File: src/rtl/ps2_cmd_pkg.sv
// Shared types and constants for the ASCII-hex to PS/2 command parser.
package ps2_cmd_pkg;

    localparam int unsigned BYTE_W = 8;
    localparam int unsigned NIB_W  = 4;

    typedef enum logic [2:0] {
        IDLE   = 3'd0,
        DIG1   = 3'd1,
        DIG2   = 3'd2,
        RESYNC = 3'd3,
        SEND   = 3'd4,
        WAIT   = 3'd5
    } state_t;

    localparam logic [BYTE_W-1:0] SP = 8'h20;
    localparam logic [BYTE_W-1:0] CR = 8'h0D;
    localparam logic [BYTE_W-1:0] LF = 8'h0A;

endpackage

File: src/rtl/ascii_hex_decoder.sv
// Classifies one ASCII character as hex digit / token terminator and yields its nibble.
module ascii_hex_decoder
    import ps2_cmd_pkg::*;
(
    input  logic [BYTE_W-1:0] ch,
    output logic [NIB_W-1:0]  nibble,
    output logic              is_hex,
    output logic              is_term
);

    // Letters A-F / a-f share the low nibble 1..6, offset by 9 to reach 10..15.
    always_comb begin
        nibble = '0;
        is_hex = 1'b0;
        if (ch >= 8'h30 && ch <= 8'h39) begin
            is_hex = 1'b1;
            nibble = ch[3:0];
        end else if ((ch >= 8'h41 && ch <= 8'h46) || (ch >= 8'h61 && ch <= 8'h66)) begin
            is_hex = 1'b1;
            nibble = ch[3:0] + 4'd9;
        end
    end

    assign is_term = (ch == SP) || (ch == CR) || (ch == LF);

endmodule

File: src/rtl/ps2_cmd_parser.sv
// Turns ASCII hex tokens from the UART RX FIFO into PS/2 host-to-device command writes,
// one at a time, waiting for tx_done (or a timeout) before reading further input.
module ps2_cmd_parser
    import ps2_cmd_pkg::*;
#(
    parameter int unsigned TIMEOUT_CYCLES = 1000000,
    parameter int unsigned CNT_W          = 20
) (
    input  logic              clk,
    input  logic              reset,
    input  logic              rx_empty,
    input  logic [BYTE_W-1:0] rd_data,
    output logic              rd_uart,
    input  logic              tx_done,
    output logic              wr_ps2,
    output logic [BYTE_W-1:0] ps2_din,
    output logic              busy,
    output logic              cmd_err,
    output logic              tx_timeout
);

    state_t             state, state_d;
    logic [NIB_W-1:0]   hi, hi_d, lo, lo_d;
    logic [CNT_W-1:0]   cnt, cnt_d, cnt_inc;
    logic [BYTE_W-1:0]  ps2_din_d;
    logic               wr_ps2_d, busy_d, cmd_err_d, tx_timeout_d;
    logic [NIB_W-1:0]   nibble;
    logic               is_hex, is_term;
    logic               read_state;

    ascii_hex_decoder u_dec (
        .ch      (rd_data),
        .nibble  (nibble),
        .is_hex  (is_hex),
        .is_term (is_term)
    );

    // The pop strobe must coincide with consumption of the FWFT head, so it is combinational.
    assign read_state = (state == IDLE) || (state == DIG1) || (state == DIG2) || (state == RESYNC);
    assign rd_uart    = !reset && read_state && !rx_empty;
    assign cnt_inc    = cnt + CNT_W'(1);

    // Next-state and next-output logic; outputs are registered from the next state.
    always_comb begin
        state_d      = state;
        hi_d         = hi;
        lo_d         = lo;
        cnt_d        = cnt;
        ps2_din_d    = ps2_din;
        wr_ps2_d     = 1'b0;
        cmd_err_d    = 1'b0;
        tx_timeout_d = 1'b0;

        case (state)
            IDLE: begin
                if (rd_uart) begin
                    if (is_hex) begin
                        hi_d    = nibble;
                        state_d = DIG1;
                    end else if (!is_term) begin
                        cmd_err_d = 1'b1;
                        state_d   = RESYNC;
                    end
                end
            end
            DIG1: begin
                if (rd_uart) begin
                    if (is_hex) begin
                        lo_d    = nibble;
                        state_d = DIG2;
                    end else if (is_term) begin
                        ps2_din_d = {4'h0, hi};
                        wr_ps2_d  = 1'b1;
                        state_d   = SEND;
                    end else begin
                        cmd_err_d = 1'b1;
                        state_d   = RESYNC;
                    end
                end
            end
            DIG2: begin
                if (rd_uart) begin
                    if (is_term) begin
                        ps2_din_d = {hi, lo};
                        wr_ps2_d  = 1'b1;
                        state_d   = SEND;
                    end else begin
                        cmd_err_d = 1'b1;
                        state_d   = RESYNC;
                    end
                end
            end
            RESYNC: begin
                if (rd_uart && is_term) begin
                    state_d = IDLE;
                end
            end
            SEND: begin
                cnt_d   = '0;
                state_d = WAIT;
            end
            WAIT: begin
                // tx_done takes priority over a timeout landing on the same cycle.
                if (tx_done) begin
                    state_d = IDLE;
                end else begin
                    cnt_d = cnt_inc;
                    if (cnt_inc == CNT_W'(TIMEOUT_CYCLES - 1)) begin
                        tx_timeout_d = 1'b1;
                        state_d      = IDLE;
                    end
                end
            end
            default: state_d = IDLE;
        endcase

        busy_d = (state_d == SEND) || (state_d == WAIT);
    end

    always_ff @(posedge clk or posedge reset) begin
        if (reset) begin
            state      <= IDLE;
            hi         <= '0;
            lo         <= '0;
            cnt        <= '0;
            ps2_din    <= '0;
            wr_ps2     <= 1'b0;
            busy       <= 1'b0;
            cmd_err    <= 1'b0;
            tx_timeout <= 1'b0;
        end else begin
            state      <= state_d;
            hi         <= hi_d;
            lo         <= lo_d;
            cnt        <= cnt_d;
            ps2_din    <= ps2_din_d;
            wr_ps2     <= wr_ps2_d;
            busy       <= busy_d;
            cmd_err    <= cmd_err_d;
            tx_timeout <= tx_timeout_d;
        end
    end

endmodule

File: config.mk
export PLATFORM = ihp-sg13g2
export DESIGN_NAME = ps2_cmd_parser
export DESIGN_NICKNAME = d
export VERILOG_FILES = /design/src/rtl/ps2_cmd_pkg.sv /design/src/rtl/ascii_hex_decoder.sv /design/src/rtl/ps2_cmd_parser.sv
export SDC_FILE = /design/constraint.sdc
export NUM_CORES = 1
export LEC_CHECK = 0
export BUFFER_PORTS_ARGS = -buffer_cell sg13g2_buf_2
export CORE_ASPECT_RATIO = 0.5
export CORE_UTILIZATION = 50
export CTS_CLUSTER_SIZE = 6
export DETAILED_ROUTE_END_ITERATION = 12
export PLACE_DENSITY = 0.74
export SLEW_MARGIN = 5
export SYNTH_ARGS = -nofsm -noshare
export SYNTH_HDL_FRONTEND = slang
export SYNTH_SLANG_ARGS = --single-unit
File: constraint.sdc
create_clock -name clk -period 1.7 [get_ports clk]
set_input_delay 0.34 -clock clk [delete_from_list [all_inputs] [get_ports clk]]
set_output_delay 0.34 -clock clk [all_outputs]
set_load 0.03 [all_outputs]
==> summary.txt, run 1 <==
status: completed
Detailed Route Iter0 Violations: 96
Crit Path Category: flop to flop
Die Footprint: 16200 sq um
Setup TNS: 0 ps
Final Max Slew Viols: 0
Inst Count DP: 297
Synthesized Nets: 271
Root Driver: buf_4
Crit Path Max Fanout: 7
max cap viols: 0
Core ar.: 7720 sq um
final worst path period share: 85.7%
routed len/inst: 20.0 um
Slowest cell on crit path: nand4_1
post-synth top area share: 50.1%
RSZ-0062 raised after global routing: false
total number of vias: 1882
chip height: 99.1 um
Tapcells: 0
dpl cell area: 4410 sq um
Mapped Area: 4100 sq um
VDD IR max: 1820 uV
post-CTS sizing: 0
slowest stage delay, CP: 280 ps
Detail Placement HPWL: 4980 um
hold_buf cts: 0
number of global-route vias before repair: 1877
ANT nets after route: 0
RD Place Congestion: 0.482
Buffers & Inverters on Critical Path: 0
worst path arrival time: 1560 ps
max-fanout violation count: 0
post-route cell area: 4570 sq um
nets: 320
Finished Layout Cells: 312
number of post-CTS setup repair buffers: 0
CTS Buf Count: 9
Port-buffer cells: 24
most frequent cells in the layout: 42 x dfrbpq_1, 35 x o21ai_1, 32 x nor2_1, 27 x inv_1, 26 x nand2_1
GRT Total Usage: 5.81%
PwrDens: 392 nW/um^2
CTS tree: done
Yosys reg bits: 42
CTS max path bufs: 2
ratio of cells with drive above 1 in the final layout: 13.5%
synth top area cells: dfrbpq_1 50%, o21ai_1 7.7%, nor2_1 5.7%
drc violations: 0
Yosys warnings: 1
Final min period: 1460 ps
Mean Syn Cell Area: 15.8 sq um
Required @ worst endpoint: 1800 ps
leading area contributor after synthesis: dfrbpq_1
CP top delay family: simple AND/OR/NAND/NOR gates
Clock Sinks: 42
die width: 163 um
Setup crit start kind: flop
Final setup viols: 0
CTS clk-pin slew, worst paths: 50 ps
ant diodes: 0
Relative slew margins: 88.6%
Cell variety after synth: 28
FMAX: 687 MHz
Post-Syn Instances: 259
initial antenna violation count: 0
maximum number of pins on one net before global-route repair: 9
Setup crit end kind: flop
area grow syn2layout: 11.4%
Worst Clk Skew: 6.35 ps
drt via density: 6.03
HP Class: flop to flop
first-pass GRT wire length: 10800 um
num rows: 16
fill count: 408
commonest non-fill, non-tap cell in the layout: dfrbpq_1
initial core utilization: 53.1%
Seq/Total Area, Yosys: 50.1%
Lkg Pwr: 219 nW
I/O pins: 25
Routed WL: 6240 um
first drt pass iteration count: 4
H-tree Lvls: 3
actual slew at the worst max-slew pin: 286 ps
hold violation total from the final report: 0
clock latency on the worst-skew pair: 220 ps
crit path cell chain: nand4_1 -> nor2_1 -> and4_1 -> xnor2_1 -> o21ai_1 -> nand2_1
total gr overflow: 0
-- path summary, 6_finish.rpt --
path | startpoint | end | slack (ps) | depth (start not counted)
max | cnt[3] | busy | 240 | 6
min | ps2_din[7] | ps2_din[7] | 290 | 2
max reg2reg | cnt[3] | busy | 240 | 6
min reg2reg | ps2_din[7] | ps2_din[7] | 290 | 2
max in group asynchronous | reset | cnt[18] | 820 | 4
min in group asynchronous | reset | cnt[2] | 470 | 2
-- layer usage --
metal,wire length [um],global-route usage [%],up-vias
Metal1,-,-,1040
Metal2,3590,15.8,808
Metal3,2530,8.47,32
Metal4,118,0,2
Metal5,0,0,-
-- worst reg2reg max path: cells and delay by family, from the launching register on --
kind	cells	stage delay (ps)
DFF	1	250
and+or+nand+nor	4	780
xor gates and xnor gates	1	110
AOI/OAI and AO/OA	1	190
-- power breakdown --
| part | internal, mW | switching [mW] |
|---|---|---|
| sequential | 1.32 | 0.00210 |
| combinational | 0.0211 | 0.0368 |
| clock | 0.205 | 0.211 |
| total | 1.54 | 0.250 |
-- cell usage after synthesis (all sizes together) --
cell type / n
inv: 21
nand2b: 5
xor2: 3
a21oi: 15
nand3b: 1
and2: 6
nor2: 32
and4: 7
nor3: 5
nand4: 9
mux2: 9
a221oi: 1
dfrbpq: 42
nor4: 5
or3: 3
a21o: 2
nor2b: 4
buf: 7
nand3: 12
nand2: 26
a22oi: 2
xnor2: 4
and3: 3
o21ai: 35
-- kinds of logic after synthesis --
group,synth area share [%]
buffers and inverters,4.38
and+or+nand+nor,26.3
DFF,50.1
xor gates and xnor gates,2.48
muxes,4.11
AOI/OAI and AO/OA,12.6
-- per-stage QoR --
| step | total power [mW] | hold WS, ps | utilization (%) | setup slack (ps) |
|---|---|---|---|---|
| 2_1_floorplan | 1.37 | 282 | - | 340 |
| 3_3_place_gp | 1.39 | 274 | 57.1 | 247 |
| 3_5_place_dp | 1.39 | 278 | 57.1 | 205 |
| 4_1_cts | 1.81 | 290 | 59.2 | 234 |
| 5_1_grt | 1.85 | 309 | 59.2 | 56.1 |
| 6_report | 1.79 | 286 | 59.2 | 243 |
-- state kept, by name, indices dropped and copies added (netlist names) --
register	flops
busy	1
cmd_err	1
cnt	20
hi	4
lo	4
ps2_din	8
state	2
tx_timeout	1
wr_ps2	1
-- layout make-up --
class / count / area [sq um] / area share [%]
Clock buffer: 9 / 131 / 2.86
Clock inverter: 6 / 32.7 / 0.714
Inverter: 21 / 114 / 2.50
Multi-Input combinational cell: 189 / 1870 / 40.8
Sequential cell: 42 / 2060 / 45.0
Timing Repair Buffer: 45 / 372 / 8.13
(Power assumes the default switching activity.)
==> run 2: changes to the inputs <==
--- a/config.mk
+++ b/config.mk
@@ -5,12 +5,12 @@
 export SDC_FILE = /design/constraint.sdc
 export NUM_CORES = 1
 export LEC_CHECK = 0
-export BUFFER_PORTS_ARGS = -buffer_cell sg13g2_buf_2
 export CORE_ASPECT_RATIO = 0.5
 export CORE_UTILIZATION = 50
 export CTS_CLUSTER_SIZE = 6
 export DETAILED_ROUTE_END_ITERATION = 12
-export PLACE_DENSITY = 0.74
+export DONT_BUFFER_PORTS = 1
+export PLACE_DENSITY = 0.71
 export SLEW_MARGIN = 5
 export SYNTH_ARGS = -nofsm -noshare
 export SYNTH_HDL_FRONTEND = slang
==> run 2 against run 1 <==
  * Power shrank 0.56%
  * Sequential power is essentially flat
  * Fmax grew 2.8%
  * Cell area shrank 4.5%
  * Clock power is essentially flat
  * Final cell count shrank 7.4%
  * Critical path depth is the same
  * Critical endpoint unchanged
==> summary.txt, run 2 (same netlist as run 1, synthesis figures left out) <==
initial core utilization: 53.1% (unchanged)
RD Place Congestion: 0.492 (+2.1%)
die width: 163 um (unchanged)
most frequent cells in the layout: 42 x dfrbpq_1, 35 x o21ai_1, 32 x nor2_1, 27 x inv_1, 26 x nand2_1
hold_buf cts: 0 (unchanged)
worst slack, placed: 276 ps (+71.5 ps)
Lkg Pwr: 229 nW (+4.6%)
actual slew at the worst max-slew pin: 358 ps (+71.8 ps)
initial antenna violation count: 0 (unchanged)
CTS tree: done
VDD IR max: 2140 uV (+18%)
total gr overflow: 0 (unchanged)
min-delay src: rx_empty
status: completed
Crit Path Max Fanout: 7 (unchanged)
Final setup viols: 0 (unchanged)
Setup TNS: 0 ps (unchanged)
Setup crit start kind: flop
total number of vias: 1797 (-4.5%)
Detailed Route Iter0 Violations: 105 (+9.4%)
HP Class: input port to flop
Metal2 Track Usage GR: 16.6% (+0.89 points)
drt via density: 6.22 (+3.1%)
Detail Placement HPWL: 5120 um (+2.7%)
CTS Buf Count: 9 (unchanged)
number of post-CTS setup repair buffers: 0 (unchanged)
Metal3 capacity usage during global routing: 8.82% (+0.35 points)
first drt pass iteration count: 4 (unchanged)
Routed WL: 6530 um (+4.7%)
Die Footprint: 16200 sq um (unchanged)
Final Max Slew Viols: 0 (unchanged)
Worst Clk Skew: 5.96 ps (-0.391 ps)
I/O pins: 25 (unchanged)
Setup crit end kind: flop
maximum number of pins on one net before global-route repair: 9 (unchanged)
area grow syn2layout: 6.45%
crit path cell chain: nand2_1 -> nor2_1 -> and4_1 -> xnor2_1 -> o21ai_1 -> nand2_1
Largest Register: cnt
slowest stage delay, CP: 300 ps (+20 ps)
number of global-route vias before repair: 1862 (-0.80%)
Tot Pwr: 1.78 mW (-0.56%)
final worst path period share: 83.4% (-2.3 points)
clock latency on the worst-skew pair: 220 ps (about the same)
Crit Path Category: flop to flop
worst setup margin: 283 ps (+39.2 ps)
FMAX: 705 MHz (+2.8%)
Final min period: 1420 ps (-39.2 ps)
PwrDens: 408 nW/um^2 (+4.1%)
Relative slew margins: 85.7% (-2.9 points)
CTS max path bufs: 2 (unchanged)
Largest regs: cnt (20), ps2_din (8)
Metal4 Use GR: 0% (unchanged)
worst path arrival time: 1520 ps (-40 ps)
ratio of cells with drive above 1 in the final layout: 7.27% (-6.2 points)
drc violations: 0 (unchanged)
post-CTS sizing: 0 (unchanged)
nets: 297 (-7.2%)
most frequent CP cell: nand2_1
Tapcells: 0 (unchanged)
max-fanout violation count: 0 (unchanged)
num rows: 16 (unchanged)
Root Driver: buf_4
Clock Sinks: 42 (unchanged)
H-tree Lvls: 3 (unchanged)
max reg flops: 20 (unchanged)
Core ar.: 7720 sq um (unchanged)
Required @ worst endpoint: 1800 ps (about the same)
r2r startpoint: cnt[0]
CTS clk-pin slew, worst paths: 40 ps (about the same)
GR peak layer: Metal2
chip height: 99.1 um (unchanged)
ANT nets after route: 0 (unchanged)
ant diodes: 0 (unchanged)
max cap viols: 0 (unchanged)
Slowest cell on crit path: and4_1
commonest non-fill, non-tap cell in the layout: dfrbpq_1
Port-buffer cells: 0 (-100%)
RSZ-0062 raised after global routing: false
hold violation total from the final report: 0 (unchanged)
first-pass GRT wire length: 11100 um (+2.1%)
routed len/inst: 22.6 um (+13%)
GRT Total Usage: 6.10% (+0.29 points)
crit path launch: cnt[0]
run 2: critical path, delay by kind of cell (launching register included):
family / cells / cell delay, ps
simple gates: 4 / 780
compound gates: 1 / 180
xor+xnor: 1 / 120
flops: 1 / 230
run 2: cell type report:
cell class / count / area (sq um)
Timing Repair Buffer: 22 / 167
Sequential cell: 42 / 2060
Clock buffer: 9 / 131
Multi-Input combinational cell: 189 / 1870
Inverter: 21 / 114
Fill cell: 416 / 3350
Clock inverter: 6 / 32.7
run 2: metal layers:
| metal | vias up | wire (um) |
|---|---|---|
| Metal1 | 994 | - |
| Metal5 | - | 0 |
| Metal3 | 23 | 2670 |
| Metal2 | 780 | 3730 |
| Metal4 | 0 | 133 |
run 2: final timing paths:
check	cells after the start	slack [ps]	endpoint
setup / recovery	6	280	busy
hold / removal	2	280	cmd_err
setup reg to reg	6	280	busy
hold reg to reg	1	310	cnt[14]
max in group asynchronous	3	920	ps2_din[1]
min in group asynchronous	1	390	ps2_din[4]
run 2: report_power, final:
part / internal [mW] / switching [mW] / total, mW
logic: 0.0139 / 0.0294 / 0.0433
registers: 1.32 / 0.00390 / 1.32
clock network: 0.205 / 0.214 / 0.419
total: 1.54 / 0.247 / 1.78
run 2: metrics by stage:
stage	utilization (%)	cell area [sq um]	cells	hold WS (ps)
6_report	56.6	4370	289	282
5_1_grt	56.6	4370	289	253
4_1_cts	56.6	4370	289	265
3_5_place_dp	54.5	4210	274	306
3_3_place_gp	54.5	4210	274	302
2_1_floorplan	-	4100	259	282
==> run 3: changes to the inputs <==
--- a/config.mk
+++ b/config.mk
@@ -10,7 +10,7 @@
 export CTS_CLUSTER_SIZE = 6
 export DETAILED_ROUTE_END_ITERATION = 12
 export DONT_BUFFER_PORTS = 1
-export PLACE_DENSITY = 0.71
+export PLACE_DENSITY = 0.73
 export SLEW_MARGIN = 5
 export SYNTH_ARGS = -nofsm -noshare
 export SYNTH_HDL_FRONTEND = slang
==> constraint.sdc (replaced) <==
create_clock -name clk -period 1.25 [get_ports clk]
set_input_delay 0.25 -clock clk [delete_from_list [all_inputs] [get_ports clk]]
set_output_delay 0.25 -clock clk [all_outputs]
set_load 0.03 [all_outputs]
==> run 3 against run 2 <==
  * Clock power up 41%
  * Sequential share of layout area down 2.3 points
  * Die area unchanged
  * Via count up 8.1%
  * Non-clock buffer count up 25
  * Critical path depth down 1
  * Worst hold slack worse by 82 ps
  * Worst setup slack worse by 260 ps
  * Global-route usage up 0.22 points
==> summary.txt, run 3 (same netlist as run 1, synthesis figures left out) <==
first-pass GRT wire length: 11500 um (+3.9%)
total gr overflow: 0 (unchanged)
Root Driver: buf_4
Lkg Pwr: 215 nW (-6.0%)
worst path arrival time: 1310 ps (-210 ps)
VDD IR max: 4130 uV (+93%)
first drt pass iteration count: 4 (unchanged)
final worst path period share: 98.6% (+15 points)
Multi-input gate area: 1880 sq um (+0.49%)
Crit Path Category: flop to flop
CTS Buf Count: 9 (unchanged)
Detailed Route Iter0 Violations: 133 (+27%)
Largest regs: cnt (20), ps2_din (8)
maximum number of pins on one net before global-route repair: 9 (unchanged)
Routed WL: 6900 um (+5.7%)
Setup crit end kind: flop
initial antenna violation count: 0 (unchanged)
GRT Total Usage: 6.32% (+0.22 points)
Core ar.: 7720 sq um (unchanged)
FMAX: 811 MHz (+15%)
Required @ worst endpoint: 1330 ps (-470 ps)
num rows: 16 (unchanged)
I/O pins: 25 (unchanged)
drt via density: 6.17 (-0.80%)
Largest Register: cnt
Clock Sinks: 42 (unchanged)
max cap viols: 0 (unchanged)
max reg flops: 20 (unchanged)
Setup crit start kind: flop
nets: 322 (+8.4%)
total number of vias: 1943 (+8.1%)
Sequential Area: 2060 sq um (+0.18%)
CTS tree: done
initial core utilization: 53.1% (unchanged)
ANT nets after route: 0 (unchanged)
die width: 163 um (unchanged)
Final min period: 1230 ps (-185 ps)
Final Max Slew Viols: 0 (unchanged)
PwrDens: 532 nW/um^2 (+30%)
Detail Placement HPWL: 5530 um (+8.2%)
HP Class: input port to flop
ratio of cells with drive above 1 in the final layout: 9.84% (+2.6 points)
Setup TNS: 0 ps (unchanged)
status: completed
clock latency on the worst-skew pair: 220 ps (about the same)
ant diodes: 0 (unchanged)
Tapcells: 0 (unchanged)
CTS clk-pin slew, worst paths: 50 ps (about the same)
post-route cell area: 4600 sq um (+5.4%)
area grow syn2layout: 12.2%
Util after Layout: 59.6% (+3.1 points)
max-fanout violation count: 0 (unchanged)
chip height: 99.1 um (unchanged)
Final setup viols: 0 (unchanged)
most frequent cells in the layout: 40 x dfrbpq_1, 39 x buf_1, 35 x o21ai_1, 31 x nor2_1, 27 x inv_1
CTS max path bufs: 2 (unchanged)
number of global-route vias before repair: 1898 (+1.9%)
commonest non-fill, non-tap cell in the layout: dfrbpq_1
actual slew at the worst max-slew pin: 207 ps (-151 ps)
H-tree Lvls: 3 (unchanged)
Worst Clk Skew: 5.16 ps (-0.804 ps)
Relative slew margins: 91.7% (+6.0 points)
Crit Path Max Fanout: 8 (+1)
fill count: 413 (-0.72%)
routed len/inst: 21.9 um (-3.1%)
Port-buffer cells: 0 (unchanged)
drc violations: 0 (unchanged)
RD Place Congestion: 0.483 (-1.8%)
RSZ-0062 raised after global routing: true
dpl cell area: 4410 sq um (+4.9%)
hold violation total from the final report: 0 (unchanged)
Die Footprint: 16200 sq um (unchanged)
-- run 3: changes by cell type in the layout (fill, tap and decap cells not counted), sizes merged --
cell,previous run,this run
buf,31,57
-- run 3: final timing paths --
path	slack, ps	startpoint	to	cells past startpoint
max	20	state[0]	cnt[12]	5
min	200	rx_empty	cmd_err	2
max reg2reg	20	state[0]	cnt[12]	5
min reg2reg	320	cnt[17]	cnt[17]	1
max in group asynchronous	660	reset	hi[2]	2
min in group asynchronous	310	reset	state[1]	1
-- run 3: layout make-up --
type,count,area share [%]
Timing Repair Buffer,47,8.31
Sequential cell,42,44.8
Inverter,21,2.48
Clock inverter,6,0.709
Clock buffer,10,2.99
Multi-Input combinational cell,189,40.7
-- run 3: timing repair --
action,CTS,global route
pin swaps,3,3
hold buffers,0,0
setup endpoints to repair,2,11
setup buffers,0,2
resized for setup,1,4
-- run 3: worst max-delay path, stage by stage (launching register included) --
cell      delay (ps)
dfrbpq_1         260
nor2b_1          160
nor2b_2          210
buf_1            170
nand3_1          140
o21ai_1          150
-- run 3: layer usage --
metal | global-route usage [%] | routed length, um | vias up
Metal5 | 0 | 0 | -
Metal4 | 0 | 149 | 0
Metal3 | 9.36 | 2910 | 33
Metal2 | 16.9 | 3850 | 866
Metal1 | - | - | 1044
-- run 3: power breakdown --
group          internal [mW]  switching (mW)
Clock                  0.288           0.302
Sequential              1.79         0.00561
Combinational         0.0230          0.0391
-- run 3: metrics by stage --
| stage | hold slack, ps | worst slack, ps | power (mW) | instances |
|---|---|---|---|---|
| 3_5_place_dp | 308 | 5.23 | 1.88 | 297 |
| 6_report | 199 | 17.6 | 2.45 | 315 |
| 5_1_grt | 191 | -117 | 2.53 | 315 |
| 4_1_cts | 199 | 1.01 | 2.47 | 313 |
| 3_3_place_gp | 305 | 20.0 | 1.88 | 297 |
| 2_1_floorplan | 282 | -46.4 | 1.86 | 259 |
